The PDK used here is ASAP7 with modified .lib files: the timing, capacitance and power values were changed, while the .lef, .gds and wire RC files are unchanged. All results below are for the modified .lib, and differ from what the original PDK gives.

<file path="src/rtl/mul_pkg.sv">
// mul_pkg: op encodings, word widths and product word-select helpers shared by the multiply issue stage
package mul_pkg;
  localparam int PROD_W = 64;
  localparam int WORD_W = 32;
  typedef enum logic [1:0] {
    MUL_OP_MUL   = 2'b00,
    MUL_OP_MULH  = 2'b01,
    MUL_OP_MULHU = 2'b10,
    MUL_OP_MULLU = 2'b11
  } mul_op_e;
  function automatic logic op_signed(mul_op_e op);
    return op == MUL_OP_MUL || op == MUL_OP_MULH;
  endfunction
  function automatic logic [WORD_W-1:0] sel_word(mul_op_e op, logic [PROD_W-1:0] p);
    return (op == MUL_OP_MULH || op == MUL_OP_MULHU) ? p[PROD_W-1:WORD_W] : p[WORD_W-1:0];
  endfunction
endpackage

</file>
<file path="src/rtl/mul_issue_ctrl_if.sv">
// mul_issue_ctrl_if: request and response valid/ready channels of the multiply issue stage
interface mul_issue_ctrl_if
  import mul_pkg::*;
#(
  parameter int TAG_W = 4
) ();
  logic              req_valid;
  logic              req_ready;
  logic [1:0]        req_op;
  logic [WORD_W-1:0] req_x;
  logic [WORD_W-1:0] req_y;
  logic [TAG_W-1:0]  req_tag;
  logic              resp_valid;
  logic              resp_ready;
  logic [WORD_W-1:0] resp_data;
  logic [TAG_W-1:0]  resp_tag;
  modport master (
    output req_valid, req_op, req_x, req_y, req_tag, resp_ready,
    input  req_ready, resp_valid, resp_data, resp_tag
  );
  modport slave (
    input  req_valid, req_op, req_x, req_y, req_tag, resp_ready,
    output req_ready, resp_valid, resp_data, resp_tag
  );
endinterface

</file>
<file path="src/rtl/mul_resp_fifo.sv">
// mul_resp_fifo: in-order wrap-around FIFO with async reset and synchronous clear
module mul_resp_fifo #(
  parameter int W     = 8,
  parameter int DEPTH = 4
) (
  input  logic         clk,
  input  logic         rst,
  input  logic         clr,
  input  logic         push,
  input  logic         pop,
  input  logic [W-1:0] wdata,
  output logic [W-1:0] rdata,
  output logic         full,
  output logic         empty
);
  localparam int AW = DEPTH > 1 ? $clog2(DEPTH) : 1;
  localparam int CW = $clog2(DEPTH + 1);
  logic [W-1:0]  mem_q [DEPTH];
  logic [AW-1:0] wr_q, wr_d, rd_q, rd_d;
  logic [CW-1:0] cnt_q, cnt_d;
  function automatic logic [AW-1:0] nxt(logic [AW-1:0] p);
    return p == AW'(DEPTH - 1) ? '0 : p + 1'b1;
  endfunction
  // pointer and occupancy update; clear wins over push/pop
  always_comb begin
    wr_d  = clr ? '0 : push ? nxt(wr_q) : wr_q;
    rd_d  = clr ? '0 : pop ? nxt(rd_q) : rd_q;
    cnt_d = clr ? '0 : cnt_q + CW'(push) - CW'(pop);
  end
  // pointer registers
  always_ff @(posedge clk or posedge rst)
    if (rst) begin
      wr_q  <= '0;
      rd_q  <= '0;
      cnt_q <= '0;
    end else begin
      wr_q  <= wr_d;
      rd_q  <= rd_d;
      cnt_q <= cnt_d;
    end
  // storage needs no reset; occupancy decides what is visible
  always_ff @(posedge clk)
    if (push && !clr) mem_q[wr_q] <= wdata;
  assign rdata = mem_q[rd_q];
  assign full  = cnt_q == CW'(DEPTH);
  assign empty = cnt_q == '0;
endmodule

</file>
<file path="src/rtl/mul_issue_ctrl.sv">
// mul_issue_ctrl: issue/response wrapper for a pipelined 32x32 multiplier; define MUL_FLUSH_EN to add a synchronous flush input
module mul_issue_ctrl
  import mul_pkg::*;
#(
  parameter int TAG_W   = 4,
  parameter int MUL_LAT = 1,
  parameter int DEPTH   = 4
) (
  input  logic              clk,
  input  logic              rst,
`ifdef MUL_FLUSH_EN
  input  logic              flush,
`endif
  mul_issue_ctrl_if.slave   bus,
  output logic              mul_sign,
  output logic [WORD_W-1:0] mul_x,
  output logic [WORD_W-1:0] mul_y,
  input  logic [PROD_W-1:0] mul_result
);
  localparam int CW = $clog2(DEPTH + 1);
  typedef struct packed {
    logic             v;
    mul_op_e          op;
    logic [TAG_W-1:0] tag;
  } stage_t;
  logic                  do_flush, accept, push, pop, fifo_full, fifo_empty;
  logic [CW-1:0]         cnt_q, cnt_d;
  logic                  sign_q, sign_d;
  logic [WORD_W-1:0]     x_q, x_d, y_q, y_d;
  logic [TAG_W+WORD_W-1:0] rdata;
  stage_t                pipe_q [MUL_LAT+1];
  stage_t                pipe_d [MUL_LAT+1];
`ifdef MUL_FLUSH_EN
  assign do_flush = flush;
`else
  assign do_flush = 1'b0;
`endif
  // handshakes, credit accounting and operand capture; ready depends only on registered credits
  always_comb begin
    bus.req_ready  = !rst && cnt_q < CW'(DEPTH) && !do_flush;
    accept         = bus.req_valid && bus.req_ready;
    bus.resp_valid = !fifo_empty && !do_flush;
    pop            = bus.resp_valid && bus.resp_ready;
    cnt_d          = do_flush ? '0 : cnt_q + CW'(accept) - CW'(pop);
    sign_d         = accept ? op_signed(mul_op_e'(bus.req_op)) : sign_q;
    x_d            = accept ? bus.req_x : x_q;
    y_d            = accept ? bus.req_y : y_q;
  end
  // valid/op/tag travel beside the multiplier so each result can be tagged and word-selected
  always_comb begin
    pipe_d[0] = '{v: accept, op: mul_op_e'(bus.req_op), tag: bus.req_tag};
    for (int i = 1; i <= MUL_LAT; i++) pipe_d[i] = pipe_q[i-1];
    for (int i = 0; i <= MUL_LAT; i++) if (do_flush) pipe_d[i].v = 1'b0;
    push = pipe_q[MUL_LAT].v && !do_flush;
  end
  // state registers
  always_ff @(posedge clk or posedge rst)
    if (rst) begin
      cnt_q  <= '0;
      sign_q <= 1'b0;
      x_q    <= '0;
      y_q    <= '0;
      for (int i = 0; i <= MUL_LAT; i++) pipe_q[i] <= '0;
    end else begin
      cnt_q  <= cnt_d;
      sign_q <= sign_d;
      x_q    <= x_d;
      y_q    <= y_d;
      for (int i = 0; i <= MUL_LAT; i++) pipe_q[i] <= pipe_d[i];
    end
  assign mul_sign = sign_q;
  assign mul_x    = x_q;
  assign mul_y    = y_q;
  mul_resp_fifo #(.W(TAG_W + WORD_W), .DEPTH(DEPTH)) u_fifo (
    .clk   (clk),
    .rst   (rst),
    .clr   (do_flush),
    .push  (push),
    .pop   (pop),
    .wdata ({pipe_q[MUL_LAT].tag, sel_word(pipe_q[MUL_LAT].op, mul_result)}),
    .rdata (rdata),
    .full  (fifo_full),
    .empty (fifo_empty)
  );
  assign {bus.resp_tag, bus.resp_data} = rdata;
  // credits bound the in-flight count, so the multiplier never delivers into a full FIFO
  assert property (@(posedge clk) disable iff (rst) !(push && fifo_full));
endmodule
</file>
<file path="src/flat_wrapper.sv">
// flat-port wrapper written by rule: the top's interface ports become plain ports
module mul_issue_ctrl_flat import mul_pkg::*;
#(
  parameter int TAG_W   = 4,
  parameter int MUL_LAT = 1,
  parameter int DEPTH   = 4
)
  (clk, rst, mul_sign, mul_x, mul_y, mul_result, bus_req_valid, bus_req_op, bus_req_x, bus_req_y, bus_req_tag, bus_resp_ready, bus_req_ready, bus_resp_valid, bus_resp_data, bus_resp_tag);
  mul_issue_ctrl_if #(.TAG_W(TAG_W)) bus_i ();
  input  logic clk;
  input  logic rst;
  output logic mul_sign;
  output logic [WORD_W-1:0] mul_x;
  output logic [WORD_W-1:0] mul_y;
  input  logic [PROD_W-1:0] mul_result;
  input wire logic [$bits(bus_i.req_valid)-1:0] bus_req_valid;
  input wire logic [$bits(bus_i.req_op)-1:0] bus_req_op;
  input wire logic [$bits(bus_i.req_x)-1:0] bus_req_x;
  input wire logic [$bits(bus_i.req_y)-1:0] bus_req_y;
  input wire logic [$bits(bus_i.req_tag)-1:0] bus_req_tag;
  input wire logic [$bits(bus_i.resp_ready)-1:0] bus_resp_ready;
  output wire logic [$bits(bus_i.req_ready)-1:0] bus_req_ready;
  output wire logic [$bits(bus_i.resp_valid)-1:0] bus_resp_valid;
  output wire logic [$bits(bus_i.resp_data)-1:0] bus_resp_data;
  output wire logic [$bits(bus_i.resp_tag)-1:0] bus_resp_tag;
  assign bus_i.req_valid = bus_req_valid;
  assign bus_i.req_op = bus_req_op;
  assign bus_i.req_x = bus_req_x;
  assign bus_i.req_y = bus_req_y;
  assign bus_i.req_tag = bus_req_tag;
  assign bus_i.resp_ready = bus_resp_ready;
  assign bus_req_ready = bus_i.req_ready;
  assign bus_resp_valid = bus_i.resp_valid;
  assign bus_resp_data = bus_i.resp_data;
  assign bus_resp_tag = bus_i.resp_tag;
  mul_issue_ctrl #(.TAG_W(TAG_W), .MUL_LAT(MUL_LAT), .DEPTH(DEPTH)) u_core (.clk(clk), .rst(rst), .bus(bus_i), .mul_sign(mul_sign), .mul_x(mul_x), .mul_y(mul_y), .mul_result(mul_result));
endmodule
</file>
<file path="config.mk">
export PLATFORM = asap7
export DESIGN_NAME = mul_issue_ctrl_flat
export DESIGN_NICKNAME = d
export VERILOG_FILES = /design/src/rtl/mul_pkg.sv /design/src/rtl/mul_issue_ctrl_if.sv /design/src/rtl/mul_resp_fifo.sv /design/src/rtl/mul_issue_ctrl.sv /design/src/flat_wrapper.sv
export SDC_FILE = /design/constraint.sdc
export NUM_CORES = 1
export LEC_CHECK = 0
export BUFFER_PORTS_ARGS = -buffer_cell BUFx2_ASAP7_75t_R
export CAP_MARGIN = 0
export CORE_MARGIN = 2
export CORE_UTILIZATION = 31
export CORNER = TC
export CTS_BUF_LIST = BUFx8_ASAP7_75t_R
export DETAILED_ROUTE_END_ITERATION = 12
export HOLD_SLACK_MARGIN = 8.0
export PLACE_DENSITY_LB_ADDON = 0.08
export SLEW_MARGIN = 20
export SYNTH_ARGS = -nofsm -noshare
export SYNTH_HDL_FRONTEND = slang
export SYNTH_SLANG_ARGS = --single-unit
export TC_NLDM_LIB_FILES = /design/modified/asap7sc7p5t_AO_RVT_TT_nldm_211120.lib /design/modified/asap7sc7p5t_INVBUF_RVT_TT_nldm_220122.lib /design/modified/asap7sc7p5t_OA_RVT_TT_nldm_211120.lib /design/modified/asap7sc7p5t_SIMPLE_RVT_TT_nldm_211120.lib /design/modified/asap7sc7p5t_SEQ_RVT_TT_nldm_220123.lib
</file>
<file path="constraint.sdc">
# times in ps, capacitances in fF
create_clock -name clk -period 950 [get_ports clk]
set_input_delay 0 -clock clk [delete_from_list [all_inputs] [get_ports clk]]
set_output_delay 0 -clock clk [all_outputs]
set_load 5 [all_outputs]
</file>
<file path="asap7_excerpts/config.mk">
# Some lines of asap7/config.mk
# The design's config.mk overrides what is set with ?=.
export DONT_USE_CELLS          = *x1p*_ASAP7* *xp*_ASAP7*
export DONT_USE_CELLS          += SDF* ICG*
export IO_PLACER_H             ?= M4
export IO_PLACER_V             ?= M5
export MIN_ROUTING_LAYER       ?= M2
export MIN_CLK_ROUTING_LAYER   ?= M4
export MAX_ROUTING_LAYER       ?= M7
</file>
<file path="asap7_excerpts/tech.lef">
# Some lines of asap7/lef/asap7_tech_1x_201209.lef
LAYER M1
  TYPE ROUTING ;
  DIRECTION VERTICAL ;
  PITCH 0.036 ;
  WIDTH 0.018 ;
END M1
LAYER M2
  TYPE ROUTING ;
  DIRECTION HORIZONTAL ;
  WIDTH 0.018 ;
  PITCH 0.045 0.036 ;
END M2
LAYER M3
  TYPE ROUTING ;
  DIRECTION VERTICAL ;
  PITCH 0.036 ;
  WIDTH 0.018 ;
END M3
LAYER M4
  TYPE ROUTING ;
  DIRECTION HORIZONTAL ;
  PITCH 0.048 ;
  WIDTH 0.024 ;
END M4
LAYER M5
  TYPE ROUTING ;
  DIRECTION VERTICAL ;
  PITCH 0.048 ;
  WIDTH 0.024 ;
END M5
LAYER M6
  TYPE ROUTING ;
  DIRECTION HORIZONTAL ;
  PITCH 0.064 ;
  WIDTH 0.032 ;
END M6
LAYER M7
  TYPE ROUTING ;
  DIRECTION VERTICAL ;
  PITCH 0.064 ;
  WIDTH 0.032 ;
  TYPE ROUTING ;
  DIRECTION VERTICAL ;
END M7
# Some lines of asap7/lef/asap7sc7p5t_28_R_1x_220121a.lef
SITE asap7sc7p5t
  CLASS CORE ;
  SIZE 0.054 BY 0.270 ;
END asap7sc7p5t
</file>
<file path="asap7_excerpts/setRC.tcl">
# Some lines of asap7/setRC.tcl
# kohm/um and fF/um, for estimates until the routed wires are extracted.
set_layer_rc -layer M2 -resistance 4.62311E-02 -capacitance 1.84542E-01
set_layer_rc -layer M3 -resistance 3.63251E-02 -capacitance 1.53955E-01
set_layer_rc -layer M4 -resistance 2.03083E-02 -capacitance 1.89434E-01
set_layer_rc -layer M5 -resistance 1.93005E-02 -capacitance 1.71593E-01
set_layer_rc -layer M6 -resistance 1.18619E-02 -capacitance 1.76146E-01
set_layer_rc -layer M7 -resistance 1.25311E-02 -capacitance 1.47030E-01
set_wire_rc -signal -resistance 3.23151E-02 -capacitance 1.73323E-01
set_wire_rc -clock -resistance 5.13971E-02 -capacitance 1.44549E-01
</file>
<file path="asap7_excerpts/modified/cells.lib">
/* Modified .lib (not the original ASAP7 values) */
/* Excerpt of the modified library that the flow read. It holds, for a selection of cell families,
   the type with the most instances after synthesis (run 1). Some cells of the worst setup path
   after layout (run 1) are included. Delay tables are given for some arcs of that path, cut to the
   rows and columns near its slews and loads. Where several tables fit an arc's edges, the slowest
   sets its delay; tables that set no delay on this path are left out. The other tables are samples,
   cut to their first index points. Units and nominal conditions, the same in each file, are given
   once. Other cells, attributes and tables are omitted. */
/* /design/modified/asap7sc7p5t_AO_RVT_TT_nldm_211120.lib (modified) */
library (asap7sc7p5t_AO_RVT_TT_nldm_211120) {
  delay_model : table_lookup;
  capacitive_load_unit (1,ff);
  leakage_power_unit : "1pW";
  time_unit : "1ps";
  voltage_unit : "1V";
  input_threshold_pct_fall : 50;
  input_threshold_pct_rise : 50;
  nom_voltage : 0.7;
  output_threshold_pct_fall : 50;
  output_threshold_pct_rise : 50;
  slew_lower_threshold_pct_fall : 10;
  slew_lower_threshold_pct_rise : 10;
  slew_upper_threshold_pct_fall : 90;
  slew_upper_threshold_pct_rise : 90;
  lu_table_template (delay_template_7x7_x1) {
    variable_1 : input_net_transition;
    variable_2 : total_output_net_capacitance;
  }
  cell (AO21x1_ASAP7_75t_R) {
    area : 0.08748;
    leakage_power () {
      value : 157.733;
    }
    pin (Y) {
      direction : output;
      function : "(A1 * A2) + (B)";
      timing () {
        related_pin : "B";
        timing_sense : positive_unate;
        timing_type : combinational;
        when : "(!A1 * A2)";
        cell_fall (delay_template_7x7_x1) {
          index_1 ("10, 20, 40");
          index_2 ("0.72, 1.44");
          values ( \
            "15.6615, 17.828", \
            "17.4784, 19.6305", \
            "20.5486, 22.7733" \
          );
        }
      }
    }
    pin (A1) {
      direction : input;
      capacitance : 0.817357;
    }
    pin (A2) {
      direction : input;
      capacitance : 0.837929;
    }
    pin (B) {
      direction : input;
      capacitance : 0.838983;
    }
  }
}
/* /design/modified/asap7sc7p5t_INVBUF_RVT_TT_nldm_220122.lib (modified) */
library (asap7sc7p5t_INVBUF_RVT_TT_nldm_211120) {
  lu_table_template (delay_template_7x7_x1) {
    variable_1 : input_net_transition;
    variable_2 : total_output_net_capacitance;
  }
  cell (BUFx2_ASAP7_75t_R) {
    area : 0.0729;
    leakage_power () {
      value : 196.453;
    }
    pin (Y) {
      direction : output;
      function : "A";
      timing () {
        related_pin : "A";
        timing_sense : positive_unate;
        timing_type : combinational;
        cell_fall (delay_template_7x7_x1) {
          index_1 ("10, 20");
          index_2 ("1.44, 2.88, 5.76");
          values ( \
            "23.7821, 27.4051, 33.616", \
            "28.1245, 31.6465, 37.7783" \
          );
        }
      }
    }
    pin (A) {
      direction : input;
      capacitance : 0.560993;
    }
  }
  cell (INVx1_ASAP7_75t_R) {
    area : 0.04374;
    leakage_power () {
      value : 60.3674;
    }
    pin (Y) {
      direction : output;
      function : "!A";
    }
    pin (A) {
      direction : input;
      capacitance : 0.812106;
    }
  }
  cell (INVx2_ASAP7_75t_R) {
    area : 0.05832;
    pin (Y) {
      direction : output;
      function : "!A";
      timing () {
        related_pin : "A";
        timing_sense : negative_unate;
        timing_type : combinational;
        cell_fall (delay_template_7x7_x1) {
          index_1 ("20, 40");
          index_2 ("11.52, 23.04, 46.08, 92.16");
          values ( \
            "36.4807, 61.3691, 111.075, 210.305", \
            "46.2349, 71.0119, 120.478, 219.768" \
          );
        }
      }
    }
    pin (A) {
      direction : input;
      capacitance : 1.56258;
    }
  }
}
/* /design/modified/asap7sc7p5t_OA_RVT_TT_nldm_211120.lib (modified) */
library (asap7sc7p5t_OA_RVT_TT_nldm_211120) {
  lu_table_template (delay_template_7x7_x1) {
    variable_1 : input_net_transition;
    variable_2 : total_output_net_capacitance;
  }
  power_lut_template (power_template_7x7_x1) {
    variable_1 : input_transition_time;
    variable_2 : total_output_net_capacitance;
  }
  cell (OA211x2_ASAP7_75t_R) {
    area : 0.11664;
    pin (Y) {
      direction : output;
      function : "(A1 * B * C) + (A2 * B * C)";
      timing () {
        related_pin : "C";
        timing_sense : positive_unate;
        timing_type : combinational;
        when : "(A1 * A2 * B)";
        cell_fall (delay_template_7x7_x1) {
          index_1 ("80, 160, 320");
          index_2 ("1.44, 2.88");
          values ( \
            "73.705, 78.4594", \
            "99.4738, 104.76", \
            "136.183, 142.472" \
          );
        }
      }
    }
    pin (A1) {
      direction : input;
      capacitance : 0.654043;
    }
    pin (A2) {
      direction : input;
      capacitance : 0.692657;
    }
    pin (B) {
      direction : input;
      capacitance : 0.527708;
    }
    pin (C) {
      direction : input;
      capacitance : 0.541968;
    }
  }
  cell (OA21x2_ASAP7_75t_R) {
    area : 0.10206;
    leakage_power () {
      value : 261.398;
    }
    pin (Y) {
      direction : output;
      function : "(A1 * B) + (A2 * B)";
      internal_power () {
        related_pin : "B";
        when : "(!A1 * A2)";
        rise_power (power_template_7x7_x1) {
          index_1 ("5, 10");
          index_2 ("1.44, 2.88");
          values ( \
            "0.101263, 0.106156", \
            "0.0991041, 0.10385" \
          );
        }
      }
    }
    pin (A1) {
      direction : input;
      capacitance : 0.743277;
    }
    pin (A2) {
      direction : input;
      capacitance : 0.783754;
    }
    pin (B) {
      direction : input;
      capacitance : 0.767356;
    }
  }
}
/* /design/modified/asap7sc7p5t_SIMPLE_RVT_TT_nldm_211120.lib (modified) */
library (asap7sc7p5t_SIMPLE_RVT_TT_nldm_211120) {
  lu_table_template (delay_template_7x7_x1) {
    variable_1 : input_net_transition;
    variable_2 : total_output_net_capacitance;
  }
  power_lut_template (power_template_7x7_x1) {
    variable_1 : input_transition_time;
    variable_2 : total_output_net_capacitance;
  }
  cell (AND2x2_ASAP7_75t_R) {
    area : 0.08748;
    leakage_power () {
      value : 127.318;
    }
    pin (Y) {
      direction : output;
      function : "(A * B)";
      timing () {
        related_pin : "A";
        timing_sense : positive_unate;
        timing_type : combinational;
        cell_rise (delay_template_7x7_x1) {
          index_1 ("5, 10");
          index_2 ("1.44, 2.88, 5.76");
          values ( \
            "22.7611, 26.9582, 34.2503", \
            "24.1799, 28.3643, 35.6845" \
          );
        }
      }
    }
    pin (A) {
      direction : input;
      capacitance : 0.623491;
    }
    pin (B) {
      direction : input;
      capacitance : 0.678955;
    }
  }
  cell (FAx1_ASAP7_75t_R) {
    area : 0.20412;
    leakage_power () {
      value : 265.236;
    }
    pin (CON) {
      direction : output;
      function : "(!A * !B) + (!A * !CI) + (!B * !CI)";
      timing () {
        related_pin : "A";
        timing_sense : negative_unate;
        timing_type : combinational;
        cell_rise (delay_template_7x7_x1) {
          index_1 ("5, 10, 20");
          index_2 ("0.72, 1.44");
          values ( \
            "22.9266, 29.652", \
            "24.8363, 31.6259", \
            "28.2534, 35.0346" \
          );
        }
      }
    }
    pin (SN) {
      direction : output;
      function : "(A * B * !CI) + (A * !B * CI) + (!A * B * CI) + (!A * !B * !CI)";
    }
    pin (A) {
      direction : input;
      capacitance : 1.79042;
    }
    pin (B) {
      direction : input;
      capacitance : 1.95678;
    }
    pin (CI) {
      direction : input;
      capacitance : 1.46457;
    }
  }
  cell (NAND2x1_ASAP7_75t_R) {
    area : 0.08748;
    leakage_power () {
      value : 112.22;
    }
    pin (Y) {
      direction : output;
      function : "(!A) + (!B)";
      timing () {
        related_pin : "A";
        timing_sense : negative_unate;
        timing_type : combinational;
        cell_rise (delay_template_7x7_x1) {
          index_1 ("5, 10");
          index_2 ("0.72, 1.44");
          values ( \
            "10.1696, 13.0745", \
            "11.8506, 14.8509" \
          );
        }
      }
      internal_power () {
        related_pin : "B";
        rise_power (power_template_7x7_x1) {
          index_1 ("5, 10");
          index_2 ("0.72, 1.44");
          values ( \
            "0.112459, 0.116933", \
            "0.108035, 0.11154" \
          );
        }
      }
    }
    pin (A) {
      direction : input;
      capacitance : 0.980281;
    }
    pin (B) {
      direction : input;
      capacitance : 0.980428;
    }
  }
  cell (NOR2x1_ASAP7_75t_R) {
    area : 0.08748;
    leakage_power () {
      value : 85.3453;
    }
    pin (Y) {
      direction : output;
      function : "(!A * !B)";
      timing () {
        related_pin : "A";
        timing_sense : negative_unate;
        timing_type : combinational;
        cell_rise (delay_template_7x7_x1) {
          index_1 ("5, 10");
          index_2 ("0.72, 1.44, 2.88");
          values ( \
            "7.40693, 9.64603, 14.0571", \
            "8.60691, 10.8637, 15.2977" \
          );
        }
      }
    }
    pin (A) {
      direction : input;
      capacitance : 1.22166;
    }
    pin (B) {
      direction : input;
      capacitance : 1.24096;
    }
  }
  cell (OR2x2_ASAP7_75t_R) {
    area : 0.08748;
    leakage_power () {
      value : 204.253;
    }
    pin (Y) {
      direction : output;
      function : "(A) + (B)";
      timing () {
        related_pin : "A";
        timing_sense : positive_unate;
        timing_type : combinational;
        cell_rise (delay_template_7x7_x1) {
          index_1 ("5, 10");
          index_2 ("1.44, 2.88, 5.76");
          values ( \
            "20.9329, 24.7499, 31.578", \
            "22.9289, 26.7639, 33.5951" \
          );
        }
      }
    }
    pin (A) {
      direction : input;
      capacitance : 0.699269;
    }
    pin (B) {
      direction : input;
      capacitance : 0.718654;
    }
  }
  cell (TIEHIx1_ASAP7_75t_R) {
    area : 0.04374;
    leakage_power () {
      value : 1.52569;
    }
    pin (H) {
      direction : output;
      function : "1";
    }
  }
  cell (XNOR2x2_ASAP7_75t_R) {
    area : 0.16038;
    leakage_power () {
      value : 409.209;
    }
    pin (Y) {
      direction : output;
      function : "(A * B) + (!A * !B)";
      timing () {
        related_pin : "A";
        timing_sense : positive_unate;
        timing_type : combinational;
        when : "B";
        cell_rise (delay_template_7x7_x1) {
          index_1 ("5, 10, 20");
          index_2 ("1.44, 2.88");
          values ( \
            "25.6957, 30.0322", \
            "27.0505, 31.3865", \
            "29.6885, 34.0101" \
          );
        }
      }
    }
    pin (A) {
      direction : input;
      capacitance : 1.3909;
    }
    pin (B) {
      direction : input;
      capacitance : 1.3447;
    }
  }
}
/* /design/modified/asap7sc7p5t_SEQ_RVT_TT_nldm_220123.lib (modified) */
library (asap7sc7p5t_SEQ_RVT_TT_nldm_220123) {
  lu_table_template (delay_template_7x7) {
    variable_1 : input_net_transition;
    variable_2 : total_output_net_capacitance;
  }
  power_lut_template (passive_power_template_7x1) {
    variable_1 : input_transition_time;
  }
  cell (DFFASRHQNx1_ASAP7_75t_R) {
    area : 0.37908;
    pin (QN) {
      direction : output;
      function : "IQN";
      timing () {
        related_pin : "CLK";
        timing_sense : non_unate;
        timing_type : rising_edge;
        cell_rise (delay_template_7x7) {
          index_1 ("10, 20");
          index_2 ("1.44, 2.88");
          values ( \
            "51.7941, 59.3901", \
            "54.7958, 62.3836" \
          );
        }
      }
    }
    pin (CLK) {
      direction : input;
      capacitance : 0.444383;
    }
    pin (D) {
      direction : input;
      capacitance : 0.539212;
    }
    pin (RESETN) {
      direction : input;
      capacitance : 0.710198;
    }
    pin (SETN) {
      direction : input;
      capacitance : 1.03627;
    }
    ff (IQN,IQNN) {
      clear : "!SETN";
      clocked_on : "CLK";
      next_state : "!D";
      preset : "!RESETN";
    }
  }
  cell (DFFHQNx1_ASAP7_75t_R) {
    area : 0.2916;
    leakage_power () {
      value : 406.634;
    }
    pin (QN) {
      direction : output;
      function : "IQN";
    }
    pin (CLK) {
      direction : input;
      capacitance : 0.455747;
      internal_power () {
        when : "(!D * !QN)";
        fall_power (passive_power_template_7x1) {
          index_1 ("5, 10, 20");
          values ( \
            "0.533668, 0.530477, 0.524991" \
          );
        }
      }
    }
    pin (D) {
      direction : input;
      capacitance : 0.536469;
    }
    ff (IQN,IQNN) {
      clocked_on : "CLK";
      next_state : "!D";
    }
  }
}
</file>
Results with the modified .lib:
Yosys cells after proc, flatten, opt, wreduce, memory -nomap -nowiden
Memories as Yosys holds them, arrays and structs flattened.
Index checks and enable logic that the tools add are counted.
{ "totals": {"reg_bits": 89, "ramBits": 144, "inputBits": 138, "out_inout_bits": 103, "n_memories": 1} }
{ "mem_list": {"columns": ["memory", "words", "word_bits", "rd", "rd_clocked_by_memory_dff", "write_ports", "line_no", "rtl"], "rows": [
  ["u_core.u_fifo.mem_q", 4, 36, 1, 0, 1, "mul_resp_fifo.sv:18", "logic [W-1:0] mem_q [DEPTH];"]
]} }
{ "op_classes": {"add_sub_neg": 6, "order_cmp": 1, "eq_ne": 5, "muxes": 5, "n_reduce_logical": 9} }
{ "op_table": {"columns": ["op", "n"], "rows": [
  ["32-bit 2-to-1 mux", 1],
  ["3-bit by 1-bit adder with 3-bit output", 2],
  ["2-bit == test (second input constant)", 3],
  ["3-bit by 1-bit subtractor with 3-bit output", 2],
  ["2-bit by 1-bit adder with 2-bit output (second input constant)", 2],
  ["2-bit by 1-bit == test with 1-bit output (second input constant)", 2],
  ["2-bit 2-to-1 mux", 2],
  ["1-bit logical AND", 3],
  ["3-bit zero test", 1],
  ["3-bit < comparator (second input constant)", 1],
  ["1-bit zero test", 2],
  ["2-bit zero test", 1],
  ["1-bit logical OR", 2],
  ["1-bit 2-to-1 mux", 2]
]} }

Longest topological paths before layout
Gate-level depths: netlist (run 1).
{ "logic_depth": {"depth_word": 5, "mapped_depth": 8, "depth_no_buf": 8} }

Modules after synthesis
From an unflattened synthesis (run 1), not the netlist that was laid out.
{ "unflattened": {"hier_cells": 1294, "area_unflattened_um2": 167.962} }
{ "modules_own_cells": {"columns": ["module", "instances", "cells_per_inst", "area_each_um2"], "rows": [
  ["mul_resp_fifo", 1, 901, 110.662],
  ["mul_issue_ctrl", 1, 393, 57.299]
]} }

Least setup slack after synthesis (run 1)
No wires, ideal clock.
{ "synth_timing": {"path_type": "input-to-output", "startpoint": "input port rst", "endpoint": "output port bus_req_ready", "arrival_time_ps": 448.8, "path_slack_ps": 501.2, "stages": 2, "cell_sequence": "INVx1 AND2x2"} }
{ "synth_between": {"elab_chain_len": 2} }
{ "synth_rtl": {"columns": ["element", "line_no", "rtl"], "rows": [
  ["start: declaration", "flat_wrapper.sv:11", "input logic rst;"],
  ["1-bit zero test", "mul_issue_ctrl.sv:40", "bus.req_ready = !rst && cnt_q < CW'(DEPTH) && !do_flush;"],
  ["1-bit logical AND", "mul_issue_ctrl.sv:40", null],
  ["end: declaration", "flat_wrapper.sv:22", "output wire logic [$bits(bus_i.req_ready)-1:0] bus_req_ready;"]
]} }
Every way passes these cells.

Final worst setup path (run 1)
{ "layout_timing": {"startpoint": "register u_core.u_fifo.rd_q[1]", "endpoint": "output port bus_resp_data[20]"} }
{ "layout_between": {"elab_chain_len": 1} }
{ "layout_rtl": {"columns": ["element", "line_no", "rtl"], "rows": [
  ["start: declaration", "mul_resp_fifo.sv:19", "logic [AW-1:0] wr_q, wr_d, rd_q, rd_d;"],
  ["start signal: assignment", "mul_resp_fifo.sv:38", "rd_q <= rd_d;"],
  ["memory 4 x 36 bit", null, null],
  ["end: declaration", "flat_wrapper.sv:24", "output wire logic [$bits(bus_i.resp_data)-1:0] bus_resp_data;"]
]} }
Every way passes these cells.

Cells and area after synthesis (run 1), for the excerpt's cell types
{ "synth_cell_usage": {"columns": ["cell_type", "n", "area_um2"], "rows": [
  ["OA21x2", 209, 21.331],
  ["NAND2x1", 182, 15.921],
  ["DFFHQNx1", 144, 41.990],
  ["INVx1", 118, 5.161],
  ["OR2x2", 101, 8.835],
  ["DFFASRHQNx1", 89, 33.738],
  ["AO21x1", 68, 5.949],
  ["OA211x2", 36, 4.199],
  ["AND2x2", 36, 3.149],
  ["BUFx2", 29, 2.114],
  ["XNOR2x2", 10, 1.604],
  ["INVx2", 3, 0.175],
  ["FAx1", 2, 0.408],
  ["NOR2x1", 1, 0.087],
  ["TIEHIx1", 1, 0.044],
  ["types not in the excerpt (12)", 95, 11.110],
  ["total", 1124, 155.816]
]} }

Slew, load and delay along the final worst setup path (run 1)
Extracted parasitics: loads include the wires, and delays are computed at the effective capacitance, not at the whole load.
{ "layout_launch": {"path_type": "reg-to-output", "launch_clock_arrival_ps": 103.5} }
{ "layout_arcs": {"columns": ["cell_type", "arc", "edges", "input_wire_delay_ps", "input_transition_ps", "fanout", "load_cap_fF", "cell_delay_ps"], "rows": [
  ["DFFASRHQNx1", "CLK -> QN", "rise -> rise", 0.0, 19.3, 2, 2.29, 59.0],
  ["INVx2", "A -> Y", "rise -> fall", 0.2, 30.7, 36, 32.96, 83.0],
  ["OA211x2", "C -> Y", "fall -> fall", 11.1, 168.8, 1, 0.94, 99.6],
  ["AO21x1", "B -> Y", "fall -> fall", 0.1, 21.5, 1, 1.18, 19.0],
  ["BUFx2", "A -> Y", "fall -> fall", 0.2, 11.3, 1, 5.28, 32.7]
]} }
{ "layout_capture": {"arrival_time_ps": 409.0, "required_ps": 950.0, "path_slack_ps": 541.0} }

Results with the modified .lib:
==> results.yml, run 1 <==
global_routing:
  m4_usage_pct: 3.00
  m3_usage_pct: 13.0
  top_usage_layer: "M2"
  use_m2_pct: 14.7
  grt_max_degree: 110
  overflow: 0
  track_usage_pct: 6.73
  grt_pass1_vias: 11300
  grt_pass1_wl_um: 6100
detailed_routing:
  via_count: 12600
  remaining_drc_errors: 0
  drtIter0Drc: 153
  first_pass_iters: 4
  drt-total-wl_um: 4110
  routedWlPerCell_um: 1.92
  ant_nets: 0
  post_drt_via_cell_ratio: 5.88
timing:
  max_slew_margin_pct: 33.0
  finalSetupViolations: 0
  period_minus_slack_ps: 409
  fmax_mhz: 2440
  slew_violations: 0
  tns_ps: 0
  finalHoldViolCount: 0
  grt_setup_unrepaired: "false"
  clock_skew_ps: 5.97
  hold_slack_ps: 14.1
  worstMarginPinSlew_ps: 214
  fin_crit_sh_pct: 43.1
critical_path:
  cp_slowest_cell: "OA211x2"
  cp-start-kind: "register"
  cp_num_buf_inv: 2
  reg2reg_depth: 6
  arrival_ps: 409
  max_stage_delay_ps: 100
  path_cells: "INVx2 -> OA211x2 -> AO21x1 -> BUFx2"
  rr_startpoint: "u_core.cnt_q[2]$_DFF_PP0_"
  r2r_setup_slack_ps: 544
  crit_family: "compound AO/OA/AOI/OAI gates"
  reg2reg_to: "u_core.mul_x[23]$_DFFE_PP0P_"
  crit_path_end_kind: "primary output"
  cp.required_ps: 950
  path_class: "reg -> out"
  cp_max_fo: 36
finish:
  instances_no_fill: 2142
  diodes: 0
  utilization_pct: 45.3
  final_nets: 2094
  final_area_um2: 224
  layout-drive-gt1-share_pct: 62.3
  area_growth_pct: 43.9
floorplan:
  die_h_um: 26.4
  num_rows: 82
  dieArea_um2: 698
  ios: 241
  core-area_um2: 495
  die_w_um: 26.4
  initial_core_util_pct: 31.5
power_and_ir_drop:
  power.internal_mw: 0.875
  seqPwrFrac_pct: 37.9
  power.density_nw_per_um2: 7070
  p_leak_nw: 278
  pwr-share-comb_pct: 50.1
  ir_drop_uv: 1810
  switchingPower_mw: 0.710
  switching_share_pct: 44.8
  clockPowerShare_pct: 12.0
hold_path:
  hp-start: "mul_result[39]"
  hp-class: "in -> reg"
  holdPathEnd: "u_core.u_fifo.mem_q[0][7]$_DFFE_PP_"
  min_path_cells: 6
outcome:
  status: "complete, no violations"
placed_design:
  placed_cell_area_um2: 176
  portBuffers: 240
  place.gp.congestion: 0.545
  place_inst: 1555
  dp_hpwl_um: 2460
cts:
  cts_buffers: 30
  clk_pin_slew_ps: 19
  post-cts-setup-buffers: 0
  cts_max_level: 1
  insertion_delay_ps: 104
  cts_root_buf: "BUFx8"
  cts_sinks: 233
  clockBufferDepth: 3
  cts_tree: "built"
yosys:
  synth_seq_cells: 233
  synthCells: 1124
  synth_warnings: 1
  synth_cell_types: 27
  syn-cell-area_um2: 156
  avgSynthCellArea_um2: 0.139
  synth_flop_cell: "DFFHQNx1"
  synth_seq_area_share_pct: 48.6
  async_flop_share_pct: 38.2
flow_run:
  maxCapViolCount: 0
==> cells in the final DEF (no fill, tap or decap), types with 37 or more instances in the layout <==
master,instances
BUFx2,763
OAI21x1,37
AO21x1,68
TIEHIx1,89
OR2x2,101
DFFHQNx1,144
BUFx8,39
NAND2x1,182
DFFASRHQNx1,89
OA21x2,209
INVx1,127
==> registers in the layout, indices dropped and copies added (netlist names) <==
signal / count
u_core.u_fifo.mem_q: 144
u_core.mul_x: 32
u_core.mul_y: 32
u_core.pipe_q: 8
u_core.pipe_d: 6
u_core.cnt_q: 3
u_core.u_fifo.cnt_q: 3
u_core.u_fifo.rd_q: 2
u_core.u_fifo.wr_q: 2
u_core.mul_sign: 1
==> power by group through the flow <==
stage | sequential (mW) | combinational (mW) | clock (mW)
after CTS | 0.602 | 0.772 | 0.196
after global routing | 0.609 | 0.846 | 0.208
after floorplan | 0.602 | 0.597 | 0
after global placement | 0.611 | 0.724 | 0
after detailed placement | 0.610 | 0.724 | 0
final | 0.601 | 0.794 | 0.191
==> worst reg2reg max path: cells and delay by family, from the launching register on <==
family          cells  stage delay (ps)
flops               1               60
simple gates        1               48
buf+inv             4              192
compound gates      1               87
==> cell families after synthesis <==
family                     Yosys count  synth area share (%)
AOI/OAI and AO/OA                  350                  23.0
xor gates and xnor gates            14                  1.45
adders and majority gates            2                 0.262
buffers and inverters              197                  8.27
DFF                                233                  48.6
other                                1                0.0281
and+or+nand+nor                    327                  18.4
==> synthesized netlist by cell type, types with 2 or more instances <==
cell type    number  area share (%)
OA21x2          209              14
NAND2x1         182              10
DFFHQNx1        144              27
INVx1           118             3.3
OR2x2           101             5.7
DFFASRHQNx1      89              22
AO21x1           68             3.8
OAI21x1          37             2.8
AND2x2           36             2.0
OA211x2          36             2.7
BUFx2            29             1.4
BUFx3            21             1.2
BUFx6f           16             1.5
XNOR2x2          10             1.0
BUFx4f            8            0.60
OR3x1             4            0.22
INVx2             3            0.11
XOR2x2            3            0.31
FAx1              2            0.26
==> metal layers <==
metal | share of wire [%] | routed length [um] | vias to the layer above
M7 | 0 | 0 | -
M6 | 0 | 0 | 0
M5 | 4.9 | 202 | 2
M4 | 8.5 | 351 | 182
M3 | 46 | 1900 | 454
M2 | 40 | 1650 | 6800
M1 | - | - | 5154
==> worst max-delay path by stage <==
stage / from / endpoint / slack (ps) / depth (start not counted)
after detailed placement: u_core.cnt_q[2]$_DFF_PP0_ / u_core.cnt_q[2]$_DFF_PP0_ / 551 / 8
after global routing: u_core.u_fifo.rd_q[1]$_DFFE_PP0P_ / bus_resp_data[20] / 510 / 4
final: u_core.u_fifo.rd_q[1]$_DFFE_PP0P_ / bus_resp_data[20] / 541 / 4
after CTS: u_core.u_fifo.rd_q[0]$_DFFE_PP0P_ / bus_resp_data[20] / 515 / 5
after global placement: u_core.cnt_q[2]$_DFF_PP0_ / u_core.cnt_q[2]$_DFF_PP0_ / 552 / 8
after floorplan: rst / bus_req_ready / 501 / 2
==> through the flow <==
stage                     total power, mW  setup WS (ps)
after detailed placement             1.33            551
after CTS                            1.57            515
final                                1.59            541
after global placement               1.33            552
after global routing                 1.66            510
after floorplan                      1.20            501
==> final cells by class <==
cell class / instances / area [um2]
timing repair buffer: 785 / 59.6
fill: 2624 / 271
inverter: 122 / 5.47
clock inverter: 17 / 0.875
multi-input combinational: 693 / 67.2
sequential: 233 / 75.7
tie: 89 / 3.89
tap: 164 / 4.78
clock buffer: 39 / 6.82
==> what timing repair did <==
action / CTS / global route
hold buffers: 324 / 199
gates resized for setup: 0 / 0
hold endpoints to repair: 231 / 140
Power figures use the tool's default switching activity.
==> inputs of run 2 (changes only) <==
clock period = 360 ps   (was 950 ps; I/O delays follow)
Results with the modified .lib:
==> run 2 against run 1 <==
Critical path depth up 4. Non-clock buffer count down 18. Worst setup slack worse by 540 ps. Final cell count down 1.1%. Critical path type is now reg -> reg. Largest power group unchanged.
==> results.yml, run 2 (same netlist as run 1, synthesis figures left out) <==
detailed_routing:
  ant_nets: 0
  via_count: 12600
  remaining_drc_errors: 0
  first_pass_iters: 4
  routedWlPerCell_um: 1.95
  drt-total-wl_um: 4130
  drtIter0Drc: 144
  post_drt_via_cell_ratio: 5.96
critical_path:
  path_cells: "INVx2 -> OR3x2 -> BUFx3 -> BUFx12f -> BUFx16f -> OR2x2 -> OA21x2 -> BUFx2"
  arrival_ps: 452
  max_stage_delay_ps: 59
  cp_slowest_cell: "DFFASRHQNx1"
  path_class: "reg -> reg"
  crit_path_end_kind: "register"
  cp.required_ps: 455
  cp-start-kind: "register"
  cp_max_fo: 31
timing:
  fin_crit_sh_pct: 99.1
  hold_slack_ps: 8.44
  grt_setup_unrepaired: "true"
  period_minus_slack_ps: 357
  finalSetupViolations: 0
  worstMarginPinSlew_ps: 181
  slew_violations: 0
  finalHoldViolCount: 0
  setup_ws_ps: 3.10
  max_slew_margin_pct: 43.4
  fmax_mhz: 2800
  clock_skew_ps: 6.52
finish:
  largest_reg_flops: 144
  final_cell_mix: "BUFx2 (715), OA21x2 (209), NAND2x1 (182), DFFHQNx1 (144), INVx1 (131)"
  multi_input_area_um2: 67.3
  final_common_cell: "BUFx2"
  top_register: "u_core.u_fifo.mem_q"
  final_area_um2: 223
  ff_latch_area_um2: 75.7
  layout-drive-gt1-share_pct: 61.7
  diodes: 0
  area_growth_pct: 43.0
  num-fill-cells: 2551
  final_nets: 2075
outcome:
  status: "complete, no violations"
global_routing:
  m4_usage_pct: 2.95
  grt_pass1_vias: 11400
  track_usage_pct: 6.78
  m3_usage_pct: 13.2
  grt_max_degree: 90
  top_usage_layer: "M2"
  overflow: 0
  grt_pass1_wl_um: 6140
  use_m2_pct: 14.7
cts:
  clk_pin_slew_ps: 19
  cts_sinks: 233
  cts_buffers: 29
  clockBufferDepth: 3
  cts_max_level: 1
  cts_root_buf: "BUFx8"
  insertion_delay_ps: 102
  cts_tree: "built"
floorplan:
  die_w_um: 26.4
  initial_core_util_pct: 31.5
  die_h_um: 26.4
  num_rows: 82
  core-area_um2: 495
  ios: 241
  dieArea_um2: 698
power_and_ir_drop:
  p_leak_nw: 276
  ir_drop_uv: 4910
  power.density_nw_per_um2: 18500
placed_design:
  portBuffers: 240
  dpl_worst_slack_ps: 9.29
  placed_cell_area_um2: 178
  dp_hpwl_um: 2510
  place.gp.congestion: 0.539
hold_path:
  hp-class: "in -> async"
flow_run:
  maxCapViolCount: 0
==> run 2: metal layers <==
| layer | routed length, um | part of all wire, % | vias up |
|---|---|---|---|
| M3 | 1910 | 46 | 517 |
| M5 | 229 | 5.5 | 2 |
| M7 | 1 | 0.024 | - |
| M4 | 378 | 9.1 | 190 |
| M6 | 3 | 0.073 | 2 |
| M1 | - | - | 5110 |
| M2 | 1610 | 39 | 6794 |
==> run 2: where the power goes <==
group	leakage [nW]	switching (mW)	internal [mW]	total, mW
clock	12.2	0.277	0.182	0.458
sequential	87.8	0.269	1.31	1.58
combinational	176	1.30	0.767	2.07
==> run 2: area by class of cell <==
cell class                 count  area share (%)
timing repair buffer         767            26.4
multi-input combinational    693            30.2
clock buffer                  34            2.67
tap                          164            2.15
inverter                     122            2.46
sequential                   233            34.0
tie                           89            1.75
clock inverter                16           0.321
==> run 2: stage by stage <==
stage	power [mW]	util, %	setup TNS [ps]	std cells
after floorplan	3.17	-	0	1212
after global placement	3.53	36.0	0	1567
after detailed placement	3.54	36.0	0	1567
after CTS	4.11	42.4	0	1949
after global routing	4.31	45.0	-1.55	2118
final	4.11	45.0	0	2118
==> run 2: worst paths after layout <==
kind,from,end,slack (ps),cells past startpoint
max,u_core.cnt_q[2]$_DFF_PP0_,u_core.mul_y[10]$_DFFE_PP0P_,3,8
min,rst,u_core.mul_x[5]$_DFFE_PP0P_,8,5
max reg2reg,u_core.cnt_q[2]$_DFF_PP0_,u_core.mul_y[10]$_DFFE_PP0P_,3,8
min reg2reg,u_core.pipe_d[4]$_DFF_PP0_,u_core.pipe_q[4]$_DFF_PP0_,41,1
max in group asynchronous,rst,u_core.mul_y[31]$_DFFE_PP0P_,300,5
min in group clk,mul_result[20],u_core.u_fifo.mem_q[1][20]$_DFFE_PP_,14,6
==> run 2: timing repair <==
action,CTS,global route
setup endpoints to repair,34,32
hold buffers,327,167
setup buffers,3,0
hold endpoints to repair,295,232
gates resized for setup,8,20
cloned,2,0
pin swaps,0,2
==> run 2: critical path, delay by kind of cell, from the launching register on <==
kind,cells,cell delay [ps]
buf+inv,5,168
flops,1,59
simple gates,2,83
compound gates,1,20
==> inputs of run 3 (changes only) <==
MAX_ROUTING_LAYER = M5   (was default)
SYNTH_HIERARCHICAL = 1   (was default)
SYNTH_MINIMUM_KEEP_SIZE = 0   (was default)
Results with the modified .lib:
==> run 3 against run 2 <==
Core utilization decreased by 1.6 points. Synthesized cell count up 15%. First-iteration DRC count grew 82%. Flip-flop and latch count did not move. Via count increased by 16%. Largest power group unchanged.
==> results.yml, run 3 <==
finish:
  final_common_cell: "BUFx2"
  layout-drive-gt1-share_pct: 51.2
  num-fill-cells: 2776
  top_register: "u_core/u_fifo/mem_q"
  instances_no_fill: 2224
  diodes: 0
  final_cell_mix: "BUFx2 (673), INVx1 (233), AO21x1 (209), DFFHQNx1 (144), AND5x1 (108)"
  area_growth_pct: 37.4
  final_nets: 2174
  largest_reg_flops: 144
floorplan:
  ios: 241
  die_w_um: 27.3
  die_h_um: 27.3
  dieArea_um2: 744
  num_rows: 85
  core-area_um2: 532
  initial_core_util_pct: 31.6
power_and_ir_drop:
  clockPowerShare_pct: 15.1
  power.density_nw_per_um2: 14500
  switchingPower_mw: 1.51
  p_leak_nw: 305
  switching_share_pct: 45.2
  totalPowerFinal_mw: 3.33
  power.internal_mw: 1.83
  pwr-share-comb_pct: 49.2
  ir_drop_uv: 3560
  seqPwrFrac_pct: 35.7
timing:
  slew_violations: 0
  tns_ps: 0
  fmax_mhz: 2810
  clock_skew_ps: 6.93
  worstMarginPinSlew_ps: 184
  finalSetupViolations: 0
  grt_setup_unrepaired: "true"
  period_minus_slack_ps: 356
  fin_crit_sh_pct: 98.9
  setup_ws_ps: 4.11
  max_slew_margin_pct: 42.4
  finalHoldViolCount: 0
global_routing:
  grt_max_degree: 117
  overflow: 0
  grt_pass1_vias: 13200
  grt_pass1_wl_um: 7380
  track_usage_pct: 10.2
placed_design:
  place.gp.congestion: 0.599
  place_inst: 1702
  dp_hpwl_um: 2930
  portBuffers: 240
  dpl_worst_slack_ps: 12.4
cts:
  cts_sinks: 233
  clk_pin_slew_ps: 18
  cts_buffers: 29
  cts_tree: "built"
  cts_root_buf: "BUFx8"
  cts_max_level: 1
  clockBufferDepth: 3
  insertion_delay_ps: 105
flow_run:
  maxCapViolCount: 0
detailed_routing:
  ant_nets: 0
  post_drt_via_cell_ratio: 6.58
  drtIter0Drc: 262
  drt-m2-wl_um: 2120
  via_count: 14600
  routedWlPerCell_um: 2.36
  m4WireLength_um: 481
  dr_wl_m3_um: 2410
  first_pass_iters: 4
  remaining_drc_errors: 0
  drt-total-wl_um: 5240
critical_path:
  cp_max_fo: 13
  r2r_setup_slack_ps: 10
  path_class: "reg -> out"
  arrival_ps: 356
  cp.required_ps: 360
  crit_path_end_kind: "primary output"
  cp-start-kind: "register"
yosys:
  synth_warnings: 34
  synthCells: 1293
  avgSynthCellArea_um2: 0.130
  syn-cell-area_um2: 168
outcome:
  status: "complete, no violations"
hold_path:
  hp-class: "in -> reg"
## run 3: cell count changes in the layout (fill, tap and decap cells not counted), moves of 4 or more
cell,previous run,this run
AND2x2,35,39
AND5x1,0,108
AO21x1,68,209
BUFx2,715,673
BUFx6f,12,24
BUFx8,34,41
INVx1,131,233
NAND2x1,182,38
NOR2x1,1,36
OA21x2,209,101
OAI21x1,37,1
OR2x2,101,64
OR5x1,0,36
TIELOx1,0,4
## run 3: final timing paths
kind / startpoint / endpoint / cells after the start
worst max-delay path: u_core/u_fifo/rd_q[0]$_DFFE_PP0P_ / bus_resp_data[31] / 5
worst min-delay path: mul_result[0] / u_core/u_fifo/mem_q[2][0]$_DFFE_PP_ / 6
worst max register to register: u_core/u_fifo/cnt_q[2]$_DFF_PP0_ / u_core/u_fifo/cnt_q[2]$_DFF_PP0_ / 9
worst min register to register: u_core/pipe_d[4]$_DFF_PP0_ / u_core/pipe_q[4]$_DFF_PP0_ / 1
max in group asynchronous: rst / u_core/mul_y[7]$_DFFE_PP0P_ / 7
min in group asynchronous: rst / u_core/u_fifo/cnt_q[0]$_DFF_PP0_ / 7
## run 3: critical path, stage by stage (launching register included)
cell and delay [ps]:
DFFASRHQNx1 78, BUFx6f 41, BUFx10 37, OA211x2 41, AO21x1 19, BUFx3 29
## run 3: layout make-up
class	instances	area, um2	area share [%]
multi-input cells	699	69.3	30.1
flip-flops and latches	233	75.7	32.8
clock inverters	11	0.554	0.240
tie cells	93	4.07	1.76
clock buffers	40	7.00	3.04
repair buffers	743	58.5	25.3
inverters	235	10.5	4.57
well taps	170	4.96	2.15
## run 3: what timing repair did
action | 4_1_cts | 5_1_grt
pin swaps | 0 | 2
hold buffers | 352 | 107
gates resized for setup | 9 | 42
setup buffers | 2 | 2
gates cloned | 1 | 7
endpoints found under the hold margin | 294 | 83
endpoints found under the setup margin | 36 | 39
## run 3: metal layers
metal	global-route usage, %	part of all wire [%]
M6	-	0
M7	-	0
M4	3.37	9.2
M2	17.3	40
M3	15.1	46
M5	2.36	4.4
## run 3: power groups by stage
stage          clock (mW)  combinational, mW  sequential [mW]
3_3_place_gp            0               1.42             1.21
3_5_place_dp            0               1.42             1.21
2_1_floorplan           0               1.13             1.20
5_1_grt             0.538               1.73             1.20
4_1_cts             0.511               1.55             1.19
6_report            0.503               1.64             1.19
## run 3: through the flow
step | utilization (%) | cell area, um2 | hold WS, ps
3_3_place_gp | 35.0 | 186 | 9.46
4_1_cts | 41.4 | 220 | -63.0
5_1_grt | 43.4 | 231 | 9.97
3_5_place_dp | 35.0 | 186 | 9.44
2_1_floorplan | - | 172 | -9.23
6_report | 43.4 | 231 | 14.3
